File: src/rtl/serial_word_loader_if.sv
// Serial bit-stream handshake between a bit source and serial_word_loader.
// The master drives valid/data/start; the loader answers with ready.
interface serial_word_loader_if;
  logic sin_valid;
  logic sin_data;
  logic sin_start;
  logic sin_ready;

  modport master (
    output sin_valid,
    output sin_data,
    output sin_start,
    input  sin_ready
  );

  modport slave (
    input  sin_valid,
    input  sin_data,
    input  sin_start,
    output sin_ready
  );
endinterface

File: src/rtl/serial_word_loader.sv
// Serial-to-parallel word loader: LSB-first framed bits, optional even parity,
// registered word/strobe outputs that stay stable for a whole clock period.
module serial_word_loader #(
  parameter int unsigned WIDTH     = 32,
  parameter bit          PARITY_EN = 1'b1
) (
  input  logic                 clk,
  input  logic                 rst_n,
  serial_word_loader_if.slave  sin,
  output logic [WIDTH-1:0]     word_out,
  output logic                 load_en,
  output logic                 parity_err,
  output logic                 resync,
  output logic                 busy,
  output logic [7:0]           word_count
);

  localparam int unsigned CntW = (WIDTH > 1) ? $clog2(WIDTH) : 1;
  localparam logic [CntW-1:0] LastIdx = CntW'(WIDTH - 1);

  typedef enum logic [1:0] {StIdle, StShift, StParity, StLoad} state_e;

  state_e            state_q, state_d;
  logic [CntW-1:0]   cnt_q, cnt_d;
  logic [WIDTH-1:0]  shreg_q, shreg_d;
  logic [WIDTH-1:0]  word_q, word_d;
  logic              load_en_q, load_en_d;
  logic              perr_q, perr_d;
  logic              resync_q, resync_d;
  logic              busy_q, busy_d;
  logic              ready_q, ready_d;
  logic [7:0]        count_q, count_d;
  logic              accept;

  assign accept = sin.sin_valid && ready_q;

  always_comb begin
    state_d   = state_q;
    cnt_d     = cnt_q;
    shreg_d   = shreg_q;
    word_d    = word_q;
    load_en_d = 1'b0;
    perr_d    = 1'b0;
    resync_d  = 1'b0;
    count_d   = count_q;

    unique case (state_q)
      StIdle: begin
        // Bits without a start marker are dropped while idle.
        if (accept && sin.sin_start) begin
          shreg_d    = '0;
          shreg_d[0] = sin.sin_data;
          cnt_d      = CntW'(1);
          state_d    = StShift;
        end
      end
      StShift: begin
        if (accept) begin
          if (sin.sin_start) begin
            resync_d   = 1'b1;
            shreg_d    = '0;
            shreg_d[0] = sin.sin_data;
            cnt_d      = CntW'(1);
          end else begin
            shreg_d[cnt_q] = sin.sin_data;
            cnt_d          = cnt_q + CntW'(1);
            if (cnt_q == LastIdx) begin
              cnt_d = '0;
              if (PARITY_EN) begin
                state_d = StParity;
              end else begin
                state_d   = StLoad;
                word_d    = shreg_d;
                load_en_d = 1'b1;
              end
            end
          end
        end
      end
      StParity: begin
        if (accept) begin
          // A start marker wins over the parity check.
          if (sin.sin_start) begin
            resync_d   = 1'b1;
            shreg_d    = '0;
            shreg_d[0] = sin.sin_data;
            cnt_d      = CntW'(1);
            state_d    = StShift;
          end else if (sin.sin_data == (^shreg_q)) begin
            state_d   = StLoad;
            word_d    = shreg_q;
            load_en_d = 1'b1;
          end else begin
            perr_d  = 1'b1;
            state_d = StIdle;
          end
        end
      end
      StLoad: begin
        state_d = StIdle;
        count_d = count_q + 8'd1;
      end
      default: begin
        state_d = StIdle;
        cnt_d   = '0;
      end
    endcase

    ready_d = (state_d != StLoad);
    busy_d  = (state_d != StIdle);
  end

  always_ff @(posedge clk or negedge rst_n) begin
    if (!rst_n) begin
      state_q   <= StIdle;
      cnt_q     <= '0;
      shreg_q   <= '0;
      word_q    <= '0;
      load_en_q <= 1'b0;
      perr_q    <= 1'b0;
      resync_q  <= 1'b0;
      busy_q    <= 1'b0;
      ready_q   <= 1'b1;
      count_q   <= '0;
    end else begin
      state_q   <= state_d;
      cnt_q     <= cnt_d;
      shreg_q   <= shreg_d;
      word_q    <= word_d;
      load_en_q <= load_en_d;
      perr_q    <= perr_d;
      resync_q  <= resync_d;
      busy_q    <= busy_d;
      ready_q   <= ready_d;
      count_q   <= count_d;
    end
  end

  assign sin.sin_ready = ready_q;
  assign word_out      = word_q;
  assign load_en       = load_en_q;
  assign parity_err    = perr_q;
  assign resync        = resync_q;
  assign busy          = busy_q;
  assign word_count    = count_q;

endmodule

File: src/flat_wrapper.sv
// flat-port wrapper written by rule: the top's interface ports become plain ports
module serial_word_loader_flat 
#(
  parameter int unsigned WIDTH     = 32,
  parameter bit          PARITY_EN = 1'b1
)
  (clk, rst_n, word_out, load_en, parity_err, resync, busy, word_count, sin_sin_valid, sin_sin_data, sin_sin_start, sin_sin_ready);
  serial_word_loader_if sin_i ();
  input  logic clk;
  input  logic rst_n;
  output logic [WIDTH-1:0] word_out;
  output logic load_en;
  output logic parity_err;
  output logic resync;
  output logic busy;
  output logic [7:0] word_count;
  input wire logic [$bits(sin_i.sin_valid)-1:0] sin_sin_valid;
  input wire logic [$bits(sin_i.sin_data)-1:0] sin_sin_data;
  input wire logic [$bits(sin_i.sin_start)-1:0] sin_sin_start;
  output wire logic [$bits(sin_i.sin_ready)-1:0] sin_sin_ready;
  assign sin_i.sin_valid = sin_sin_valid;
  assign sin_i.sin_data = sin_sin_data;
  assign sin_i.sin_start = sin_sin_start;
  assign sin_sin_ready = sin_i.sin_ready;
  serial_word_loader #(.WIDTH(WIDTH), .PARITY_EN(PARITY_EN)) u_core (.clk(clk), .rst_n(rst_n), .sin(sin_i), .word_out(word_out), .load_en(load_en), .parity_err(parity_err), .resync(resync), .busy(busy), .word_count(word_count));
endmodule
File: config.mk
export PLATFORM = asap7
export DESIGN_NAME = serial_word_loader_flat
export DESIGN_NICKNAME = d
export VERILOG_FILES = /design/src/rtl/serial_word_loader_if.sv /design/src/rtl/serial_word_loader.sv /design/src/flat_wrapper.sv
export SDC_FILE = /design/constraint.sdc
export NUM_CORES = 1
export LEC_CHECK = 0
export BUFFER_PORTS_ARGS = -buffer_cell BUFx4_ASAP7_75t_R
export CAP_MARGIN = 0
export CORE_ASPECT_RATIO = 1.4
export CORE_MARGIN = 1.5
export CORE_UTILIZATION = 42
export CORNER = BC
export CTS_BUF_LIST = BUFx16f_ASAP7_75t_R
export DETAILED_ROUTE_END_ITERATION = 10
export PLACE_DENSITY = 0.73
export SLEW_MARGIN = 25
export SYNTH_ARGS = -nofsm -noshare
export SYNTH_HDL_FRONTEND = slang
export SYNTH_SLANG_ARGS = --single-unit
File: constraint.sdc
# times in ps, capacitances in fF
create_clock -name clk -period 405 [get_ports clk]
set_input_delay 81 -clock clk [delete_from_list [all_inputs] [get_ports clk]]
set_output_delay 81 -clock clk [all_outputs]
set_load 0.5 [all_outputs]
Word level (Yosys, flattened, before mapping)
Index checks and enable logic that the tools add are counted.
Widths: inputs -> output; s select.
{"block": "word_totals", "regBits": 84, "latch_bits": 0, "mem_bits_rw": 0, "romBits": 0, "input_bits": 5, "output_inout_bits": 45, "wordCells": 70, "mem_count": 0}
{"block": "op_classes", "add_sub_neg": 2, "n_mul": 0, "div_mod_pow": 0, "magnitude_cmp": 2, "eq_ne": 10, "shift": 0, "muxes": 35, "bitwise_logic": 1, "reduce_logical": 10}
{"operator": "$mux 32", "n": 5}
{"operator": "$pmux 32 s3", "n": 1}
{"operator": "$bwmux 32", "n": 1}
{"operator": "$reduce_xor 32->1", "n": 1}
{"operator": "$mux 5", "n": 6}
{"operator": "$pmux 5 s3", "n": 1}
{"operator": "$mux 2", "n": 7}
{"operator": "$mux 1", "n": 12}
{"operator": "$add 8x1->8 const B", "n": 1}
{"operator": "$pmux 2 s4", "n": 1}
{"operator": "$lt 5x6->1 const B", "n": 1}
{"operator": "$ne 2x1->1 const B", "n": 3}
{"operator": "$add 5x1->5 const B", "n": 1}
{"operator": "$demux 1 s5", "n": 1}
{"operator": "$eq 5x5->1 const B", "n": 1}
{"operator": "$ge 5x1->1 const B", "n": 1}
{"operator": "$reduce_and 5->1", "n": 1}
{"operator": "$eq 2x2->1 const B", "n": 2}
{"operator": "$ne 2x2->1 const B", "n": 2}
{"operator": "$reduce_and 4->1", "n": 1}
{"operator": "$logic_and 1x1->1", "n": 3}
{"operator": "$reduce_bool 3->1", "n": 1}
{"operator": "$eq 2x1->1 const B", "n": 1}
{"operator": "$logic_not 2->1", "n": 1}
{"operator": "4 further kinds", "n": 4}

Depth between registers and ports, before layout
Gate-level depths: netlist of run 1.
{"block": "logic_depth", "depth_word": 8, "ltp_mapped": 9, "ltp_nobuf": 8}

Worst setup path after synthesis of run 1
Ideal clock, no wire load.
{"block": "synth_timing", "path_type": "input-to-reg", "from": "input sin_sin_data", "to": "register u_core.word_q[23], in the netlist u_core.word_out[23]", "setup_ps": 15.0, "arrival_ps": 258.8, "t_required_ps": 390.0, "path_slack_ps": 131.2, "cell_stages": 9, "path_buffers": 1, "path_cell_list": "XNOR2x1 > XNOR2x1 > XNOR2x1 > XNOR2x1 > XNOR2x1 > XNOR2x2 > BUFx2 > AND3x1 > AOI21x1"}
{"block": "synth_between", "elab_chain_len": 2}
{"item": "start: declaration", "line": "flat_wrapper.sv:18", "source": "input wire logic [$bits(sin_i.sin_data)-1:0] sin_sin_data;"}
{"item": "$eq 1x1->1", "line": "serial_word_loader.sv:89", "source": "end else if (sin.sin_data == (^shreg_q)) begin"}
{"item": "$reduce_and 4->1 (no line)"}
{"item": "end signal: assignment", "line": "serial_word_loader.sv:129", "source": "word_q <= word_d;"}
{"item": "end: declaration", "line": "serial_word_loader.sv:26", "source": "logic [WIDTH-1:0] word_q, word_d;"}
No other way between the ends.
A chain may end at the register's enable or synchronous reset.

Worst setup path after layout of run 1
{"block": "layout_timing", "from": "input sin_sin_data", "to": "register u_core.busy_q, in the netlist u_core.busy"}
{"block": "layout_between", "elab_chain_len": 6}
{"item": "$eq 1x1->1", "line": "serial_word_loader.sv:89"}
{"item": "$mux 2", "line": "serial_word_loader.sv:89"}
{"item": "$mux 2", "line": "serial_word_loader.sv:83", "source": "if (sin.sin_start) begin"}
{"item": "$mux 2", "line": "serial_word_loader.sv:81", "source": "if (accept) begin"}
{"item": "$pmux 2 s4", "line": "serial_word_loader.sv:47", "source": "unique case (state_q)"}
{"item": "$reduce_bool 2->1", "line": "serial_word_loader.sv:110", "source": "busy_d = (state_d != StIdle);"}
{"item": "net u_core.busy_d", "line": "serial_word_loader.sv:30", "source": "logic busy_q, busy_d;"}
{"item": "end signal: assignment", "line": "serial_word_loader.sv:133", "source": "busy_q <= busy_d;"}
{"item": "end: declaration", "line": "serial_word_loader.sv:30"}
The timed path passes the listed nets, and every way through them passes these cells.

==> results of run 1 <==
cell families (layout without fill, tap and decap cells):
logic type,Yosys count,in the layout
AOI/OAI and AO/OA,140,140
and+or+nand+nor,100,100
DFF,84,84
buffers and inverters,80,125
xor gates and xnor gates,38,38
other,1,84
state kept, by name (all words and copies together) (netlist names):
signal                count
u_core.shreg_q           32
u_core.word_out          32
u_core.word_count         8
u_core.cnt_q              5
u_core.state_q            2
u_core.busy               1
u_core.load_en            1
u_core.parity_err         1
u_core.resync             1
u_core.sin.sin_ready      1
cell usage in the layout, fill, tap and decap left out, drive strengths merged:
master and n:
AND2 16, AND3 46, AO21 64, AO221 1
AO32 4, AOI21 33, BUF 61, DFFASRHQN 84
INV 64, NAND2 12, NAND3 1, NOR2 7
OA21 3, OA211 3, OAI21 31, OAI22 1
OR2 3, OR3 14, OR4 1, TIEHI 84
XNOR2 35, XOR2 3
cell type report:
type                            instances  area, µm²  area share
Sequential cell                        84       31.8       0.400
Timing Repair Buffer                   52       5.32      0.0668
Tap cell                              108       3.15      0.0395
Tie cell                               84       3.67      0.0461
Clock inverter                          7      0.510     0.00641
Multi-Input combinational cell        278       29.8       0.374
Clock buffer                            9       2.89      0.0362
Inverter                               57       2.49      0.0313
routing by layer:
metal | wire length, µm | share of wire
M6 | 0 | 0
M2 | 410 | 0.34
M3 | 695 | 0.57
M4 | 85 | 0.070
M7 | 0 | 0
M5 | 29 | 0.024
where the power goes:
group          internal (W)  switching (W)
sequential         0.000231      0.0000162
combinational     0.0000650       0.000129
clock              0.000210       0.000135
total              0.000506       0.000281
worst max-delay path by stage:
stage | slack [ps] | start | end | depth (start not counted)
5_1_grt | 119 | sin_sin_data | u_core.busy | 10
2_1_floorplan | 131 | sin_sin_data | u_core.word_out[23] | 9
3_3_place_gp | 86 | sin_sin_data | u_core.busy | 10
4_1_cts | 123 | sin_sin_data | u_core.busy | 10
3_5_place_dp | 83 | sin_sin_data | u_core.busy | 10
6_report | 125 | sin_sin_data | u_core.busy | 10
worst max-delay path, stage by stage:
cell and delay (ps):
BUFx4 17, XNOR2x1 18, XNOR2x1 21, XNOR2x1 19, XNOR2x1 20, XNOR2x1 19, XNOR2x2 29, BUFx3 30
OR4x1 32, OA211x2 26
metrics by stage:
| stage | std cells | power, W | util |
|---|---|---|---|
| 2_1_floorplan | 526 | 0.000426 | - |
| 3_3_place_gp | 663 | 0.000442 | 0.494 |
| 3_5_place_dp | 663 | 0.000444 | 0.494 |
| 4_1_cts | 679 | 0.000788 | 0.516 |
| 5_1_grt | 679 | 0.000810 | 0.516 |
| 6_report | 679 | 0.000786 | 0.516 |
==> impl_metrics.tcl, run 1 <==
set metrics [dict create \
    status "finished, final reports clean" \
    synth_top_area_cell "DFFASRHQNx1" \
    synthSimpleGateAreaFrac 0.135 \
    r2r_start "u_core.shreg_q[0]" \
    grt_setup_unrepaired "no" \
    insertion_delay_ps 39 \
    syn_inst 443 \
    min_path_type "reg2reg" \
    grt.busiest_layer "M3" \
    num_rows 54 \
    r2r_end "u_core.busy" \
    grt_pass1_wl_um 2010 \
    die_w_um 13.6 \
    drt_wl_total_um 1220 \
    cts_tree "done" \
    max_freq_ghz 3.57 \
    synth_top_area_frac 0.482 \
    io_buffers 49 \
    max_slew_margin 0.443 \
    p_per_area_mw_per_mm2 9870 \
    area_growth_pct 20.6 \
    clk_path_buf_depth 2 \
    dieArea_um2 243 \
    post_cts_resized 0 \
    synth_comb_area_leader "compound AO/OA/AOI/OAI gates" \
    finalClockSkew_ps 4.84 \
    cts_max_level 3 \
    drive_above_1_share 0.193 \
    hold_violations 0 \
    synth-seq-cells 84 \
    finalCritPeriodShare 0.692 \
    dr.pass1.iters 4 \
    cts_sinks 84 \
    grt_use_m4 0.0169 \
    use_m2 0.132 \
    ys_top_cells_by_count "DFFASRHQNx1 (84), AO21x1 (64), INVx1 (57)" \
    fin_crit_ps 280 \
    die_h_um 17.8 \
    ant_nets 0 \
    worst_slew_pin_slew_ps 178 \
    place.detailed.hpwl_um 906 \
    r2r.worst_path.cells 9 \
    drcViolationCount 0 \
    setup_viol 0 \
    synth-compound-area-share 0.219 \
    crit_arrival_ps 313 \
    fillers 804 \
    final_cell_area_um2 79.7 \
    wl_per_cell_um 1.80 \
    start_util 0.428 \
    netlist_top_cells_area "DFFASRHQNx1 (48%), AO21x1 (8.5%), AND3x1 (6.1%), AOI21x1 (5.8%), OAI21x1 (5.5%)" \
    maxCapViolations 0 \
    setup_tns_ps 0 \
    hold_ws_ps 39.2 \
    synthXorXnorAreaFrac 0.0969 \
    synth_top_flop_cell "DFFASRHQNx1" \
    placed_area_um2 76.3 \
    diodes 0 \
    seq_area_frac_synth 0.482 \
    via_count 4255 \
    min-delay-start "u_core.word_out[14]" \
    core-area_um2 154 \
    drt_iter0_markers 145 \
    gp_congestion 0.577 \
    pre_cts_ws_ps 83.2 \
    regToRegSetupSlack_ps 128 \
    holdPathEnd "u_core.word_out[14]" \
    crit_type "in2reg" \
    synth.avg_cell_area_um2 0.149 \
    ioPinCount 50 \
    fin_ws_ps 125 \
    grt_use_m3 0.141 \
    grt_max_degree 85 \
    syn_area_um2 66.0 \
    cts_root_buf "BUFx16f" \
    async_flop_share 1.00 \
    min_path_cells 1 \
    cts_buffers 9 \
    slew_violations 0 \
    end_kind "flip-flop" \
    path_max_fanout 36 \
    synth_fa_ha_area_frac 0 \
    leakagePower_nw 46.9 \
    nets 571 \
    ys_types 26 \
    cts_hold_buf 0 \
    yosysMostFrequentCell "DFFASRHQNx1" \
    viasPerCell 6.27 \
    gr-total-overflow 0 \
    startpoint_type "input port" \
    yosysWarningCount 1 \
    track_usage 0.0635 \
    crit_required_ps 438 \
    grt_pass1_vias 4167 \
    postCtsSetupBuffers 0 \
    vdd_drop_max_mv 4.92 \
    clk_pin_slew_ps 10 \
]
(Power assumes the default switching activity.)
==> run 2, diff against run 1 <==
- clock period: 405 -> 270 ps (I/O delays scaled with it)
==> impl_metrics.tcl, run 2 (synthesized netlist as in run 1, its figures left out) <==
set metrics [dict create \
    status "finished, final reports clean" \
    setup_viol 0 \
    slowest_stage "DFFASRHQNx1" \
    drt_iter0_markers 108 \
    gp_congestion 0.572 \
    final_cell_area_um2 81.4 \
    drt_wl_total_um 1250 \
    grt_pass1_vias 4149 \
    startpoint_type "flip-flop" \
    power.share.clock 0.438 \
    place.detailed.hpwl_um 942 \
    cts_buffers 9 \
    die_w_um 13.6 \
    track_usage 0.0650 \
    maxCapViolations 0 \
    wl_per_cell_um 1.82 \
    ant_nets 0 \
    crit_type "reg2reg" \
    end_kind "flip-flop" \
    dr.pass1.iters 4 \
    wl_m3_um 712 \
    crit_top_cell "XNOR2x1" \
    start_util 0.428 \
    clk_path_buf_depth 2 \
    finalCritPeriodShare 0.976 \
    power.net_switching_w 0.000448 \
    internal_power_w 0.000788 \
    area_growth_pct 23.2 \
    crit_arrival_ps 286 \
    combinationalPowerShare 0.272 \
    postCtsSetupBuffers 0 \
    p_per_area_mw_per_mm2 15200 \
    top_layer "M5" \
    fin_crit_ps 263 \
    crit_path_max_incr_delay_ps 52 \
    insertion_delay_ps 39 \
    cts_sinks 84 \
    cp_cell_sequence "XOR2x1, XNOR2x1, XNOR2x1, XNOR2x1, XNOR2x1, XNOR2x2, BUFx6f, AND3x1, AOI21x1" \
    dieArea_um2 243 \
    cts_root_buf "BUFx16f" \
    max_freq_ghz 3.80 \
    total_power_w 0.00124 \
    cts_hold_buf 0 \
    clk_pin_slew_ps 11 \
    diodes 0 \
    cts_tree "done" \
    nets 582 \
    p_seq_frac 0.290 \
    gr-total-overflow 0 \
    io_buffers 49 \
    grt_setup_unrepaired "no" \
    grt_max_degree 72 \
    vdd_drop_max_mv 7.13 \
    via_count 4316 \
    final_cell_mix "DFFASRHQNx1 (84), TIEHIx1 (84), AO21x1 (64)" \
    min_path_type "in2async" \
    critPathTopFamily "XOR/XNOR gates" \
    cts_max_level 3 \
    die_h_um 17.8 \
    viasPerCell 6.26 \
    setup_tns_ps 0 \
    slew_violations 0 \
    max_slew_margin 0.470 \
    crit_buf_inv 1 \
    num_rows 54 \
    finalClockSkew_ps 3.74 \
    hold_violations 0 \
    wl_m2_um 419 \
    leakagePower_nw 48.6 \
    m4_length_um 96 \
    crit_required_ps 293 \
    p_sw_frac 0.363 \
    ioPinCount 50 \
    drive_above_1_share 0.210 \
    worst_slew_pin_slew_ps 170 \
    placed_area_um2 77.4 \
    drcViolationCount 0 \
    core-area_um2 154 \
    path_max_fanout 23 \
    post_cts_resized 0 \
    grt_pass1_wl_um 2040 \
]
[run 2: power groups by stage]
stage | Clock (W) | Combinational, W | Sequential, W
after floorplan | 0 | 0.000275 | 0.000364
after global placement | 0 | 0.000328 | 0.000365
after detailed placement | 0 | 0.000333 | 0.000365
after CTS | 0.000545 | 0.000334 | 0.000359
after global routing | 0.000558 | 0.000349 | 0.000359
final | 0.000541 | 0.000337 | 0.000359
[run 2: worst reg2reg max path, stage delays in order (launching register included)]
cell and delay (ps):
DFFASRHQNx1 52, XOR2x1 23, XNOR2x1 21, XNOR2x1 21
XNOR2x1 20, XNOR2x1 19, XNOR2x2 35, BUFx6f 21
AND3x1 25, AOI21x1 10
[run 2: final timing paths]
path	startpoint	end	slack (ps)	cells after the start
worst max register to register	u_core.shreg_q[23]	u_core.word_out[16]	7	9
worst min register to register	u_core.word_out[31]	u_core.word_out[31]	39	1
min in group clk	u_core.word_out[31]	u_core.word_out[31]	39	1
worst max-delay path	u_core.shreg_q[23]	u_core.word_out[16]	7	9
worst min-delay path	rst_n	u_core.word_count[7]	27	1
max in group asynchronous	rst_n	u_core.word_out[3]	149	2
[run 2: metal layers]
metal  vias up  track usage
M1        1617            -
M2        2426        0.134
M3         233        0.146
M4          40       0.0190
M5           0       0.0144
M6           0            0
M7           -            0
[run 2: through the flow]
stage          cells  hold slack (ps)  utilization  worst slack, ps
6_report         690             26.7        0.527             6.54
5_1_grt          690             29.6        0.527            0.974
4_1_cts          690             39.2        0.527             7.26
3_5_place_dp     674             39.8        0.502           -0.245
3_3_place_gp     674             39.4        0.502             4.43
2_1_floorplan    526             28.2            -             23.2
[run 2: final cells by class]
cell class,instances,area [µm²]
fill,787,72.9
timing repair buffer,63,6.46
multi-input combinational,278,29.8
tap,108,3.15
inverter,57,2.49
sequential,84,31.8
clock inverter,7,1.11
tie,84,3.67
clock buffer,9,2.89
==> run 3, diff against run 2 <==
- ABC_AREA: unset -> 1
- CORE_MARGIN: 1.5 -> 1
- MAX_ROUTING_LAYER: unset -> M5
==> impl_metrics.tcl, run 3 <==
set metrics [dict create \
    grt_use_m4 0.0174 \
    synth_top_area_cell "DFFASRHQNx1" \
    final_cell_area_um2 83.0 \
    grt_max_degree 61 \
    path_max_fanout 11 \
    wl_m3_um 652 \
    finalCritPeriodShare 1.00 \
    ant_nets 0 \
    m4_length_um 62 \
    regArea_um2 31.8 \
    drcViolationCount 0 \
    fin_crit_ps 270 \
    grt.busiest_layer "M3" \
    async_flop_share 1.00 \
    max_slew_margin 0.445 \
    grt_pass1_vias 4117 \
    worst_slew_pin_slew_ps 178 \
    ys_types 24 \
    maxCapViolations 0 \
    synth_comb_area_leader "compound AO/OA/AOI/OAI gates" \
    synth_fa_ha_area_frac 0 \
    track_usage 0.0876 \
    finalClockSkew_ps 4.69 \
    use_m2 0.130 \
    grt_use_m3 0.154 \
    wl_per_cell_um 1.59 \
    cts_buffers 9 \
    vdd_drop_max_mv 5.82 \
    min_path_type "in2async" \
    max_freq_ghz 3.70 \
    fillers 798 \
    end_kind "flip-flop" \
    synth-seq-cells 84 \
    failed_checks "negative setup slack" \
    core-area_um2 158 \
    crit_type "reg2reg" \
    cts_root_buf "BUFx16f" \
    status "finished with violations" \
    setup_viol 2 \
    synthXorXnorAreaFrac 0.0978 \
    placed_area_um2 78.4 \
    final_common_cell "INVx1" \
    yosysWarningCount 1 \
    num_rows 55 \
    fin_ws_ps -0.290 \
    gp_congestion 0.544 \
    gr-total-overflow 0 \
    yosysMostFrequentCell "INVx1" \
    cts_tree "done" \
    final_cell_mix "INVx1 (96), DFFASRHQNx1 (84), TIEHIx1 (84)" \
    clk_pin_slew_ps 10 \
    leakagePower_nw 50.8 \
    synth.avg_cell_area_um2 0.143 \
    grt_setup_unrepaired "yes" \
    pre_cts_ws_ps 1.48 \
    die_h_um 17.0 \
    syn_area_um2 67.4 \
    diodes 0 \
    drive_above_1_share 0.218 \
    seq_area_frac_synth 0.473 \
    nets 618 \
    area_growth_pct 23.1 \
    slew_violations 0 \
    place.detailed.hpwl_um 839 \
    setup_tns_ps -0.541 \
    grt_pass1_wl_um 1900 \
    synth_top_flop_cell "DFFASRHQNx1" \
    ioPinCount 50 \
    p_per_area_mw_per_mm2 13300 \
    postLayoutCoreUtil 0.525 \
    syn_inst 472 \
    die_w_um 12.7 \
    crit_required_ps 292 \
    ys_top_cells_by_count "INVx1 (95), DFFASRHQNx1 (84), NAND2x1 (69)" \
    insertion_delay_ps 39 \
    clk_path_buf_depth 2 \
    wl_m2_um 397 \
    viasPerCell 5.88 \
    crit_arrival_ps 292 \
    drt_iter0_markers 123 \
    synth_top_area_frac 0.473 \
    netlist_top_cells_area "DFFASRHQNx1 (47%), NAND2x1 (9.0%), XOR2x2 (6.2%), INVx1 (6.2%), OAI21x1 (6.1%)" \
    synthSimpleGateAreaFrac 0.157 \
    start_util 0.427 \
    cts_sinks 84 \
    via_count 4279 \
    io_buffers 49 \
    synth-compound-area-share 0.177 \
    dr.pass1.iters 4 \
    hold_violations 0 \
    cts_max_level 3 \
    multi_input_area_um2 29.2 \
    drt_wl_total_um 1150 \
    dieArea_um2 216 \
    startpoint_type "flip-flop" \
]
-- run 3: changes by cell type after synthesis, moves of 14 or more --
cell,before,now
NAND2x1,11,69
AOI21x1,33,6
XNOR2x2,16,2
AO32x1,4,31
XNOR2x1,19,3
XOR2x2,1,26
OR3x1,14,0
INVx1,57,95
AND3x1,46,15
AO21x1,64,37
-- run 3: final cells by class --
type | instances | share of cell area
clock buffers | 9 | 0.0348
clock inverters | 7 | 0.00509
inverters | 95 | 0.0501
multi-input cells | 267 | 0.351
flip-flops and latches | 84 | 0.384
well taps | 110 | 0.0387
tie cells | 84 | 0.0443
repair buffers | 72 | 0.0921
-- run 3: path summary, 6_finish.rpt --
kind,end,slack [ps],from,cells past startpoint
setup / recovery,u_core.word_out[22],-0.3,u_core.shreg_q[0],12
hold / removal,u_core.word_count[4],23,rst_n,1
setup reg to reg,u_core.word_out[22],-0.3,u_core.shreg_q[0],12
hold reg to reg,u_core.word_out[11],38,u_core.word_out[11],1
max in group asynchronous,u_core.word_out[24],156,rst_n,2
min in group clk,u_core.word_out[11],38,u_core.word_out[11],1
-- run 3: metal layers --
metal	share of wire	vias up
M1	-	1667
M2	0.34	2397
M3	0.56	172
M4	0.054	43
M5	0.036	0
M6	0	0
M7	0	-
-- run 3: kinds of logic after synthesis --
group | after synthesis
AOI/OAI and AO/OA | 112
xor gates and xnor gates | 40
buffers and inverters | 120
DFF | 84
other | 1
and+or+nand+nor | 115
-- run 3: report_power, final --
| part | internal (W) | switching (W) | total [W] | leakage [nW] |
|---|---|---|---|---|
| sequential | 0.000342 | 0.0000128 | 0.000355 | 9.50 |
| clock | 0.000311 | 0.000194 | 0.000505 | 3.18 |
| combinational | 0.0000938 | 0.000146 | 0.000240 | 38.1 |
-- run 3: what timing repair did --
item / in CTS / in global routing
hold endpoints to repair: 0 / 0
setup endpoints to repair: 4 / 31
cloned: 0 / 3
resized for setup: 2 / 8
pin swaps: 0 / 4
setup buffers: 0 / 6
hold buffers: 0 / 0
-- run 3: through the flow --
stage | std cells | hold slack, ps | total power, W
global route | 728 | 22.7 | 0.00113
global placement | 703 | 38.0 | 0.000592
CTS | 719 | 33.9 | 0.00110
floorplan | 555 | 28.2 | 0.000561
detailed placement | 703 | 38.2 | 0.000596
finish | 728 | 23.2 | 0.00110
-- run 3: critical path, cell delays in order, from the launching register on --
cell and delay, ps:
DFFASRHQNx1 46, XOR2x1 21, XOR2x2 28, XOR2x2 29, XOR2x2 26, NAND2x1 7, AOI21x1 11, OAI21x1 13
NOR2x2 14, BUFx6f 17, BUFx12f 16, NAND2x1 9, OAI21x1 7
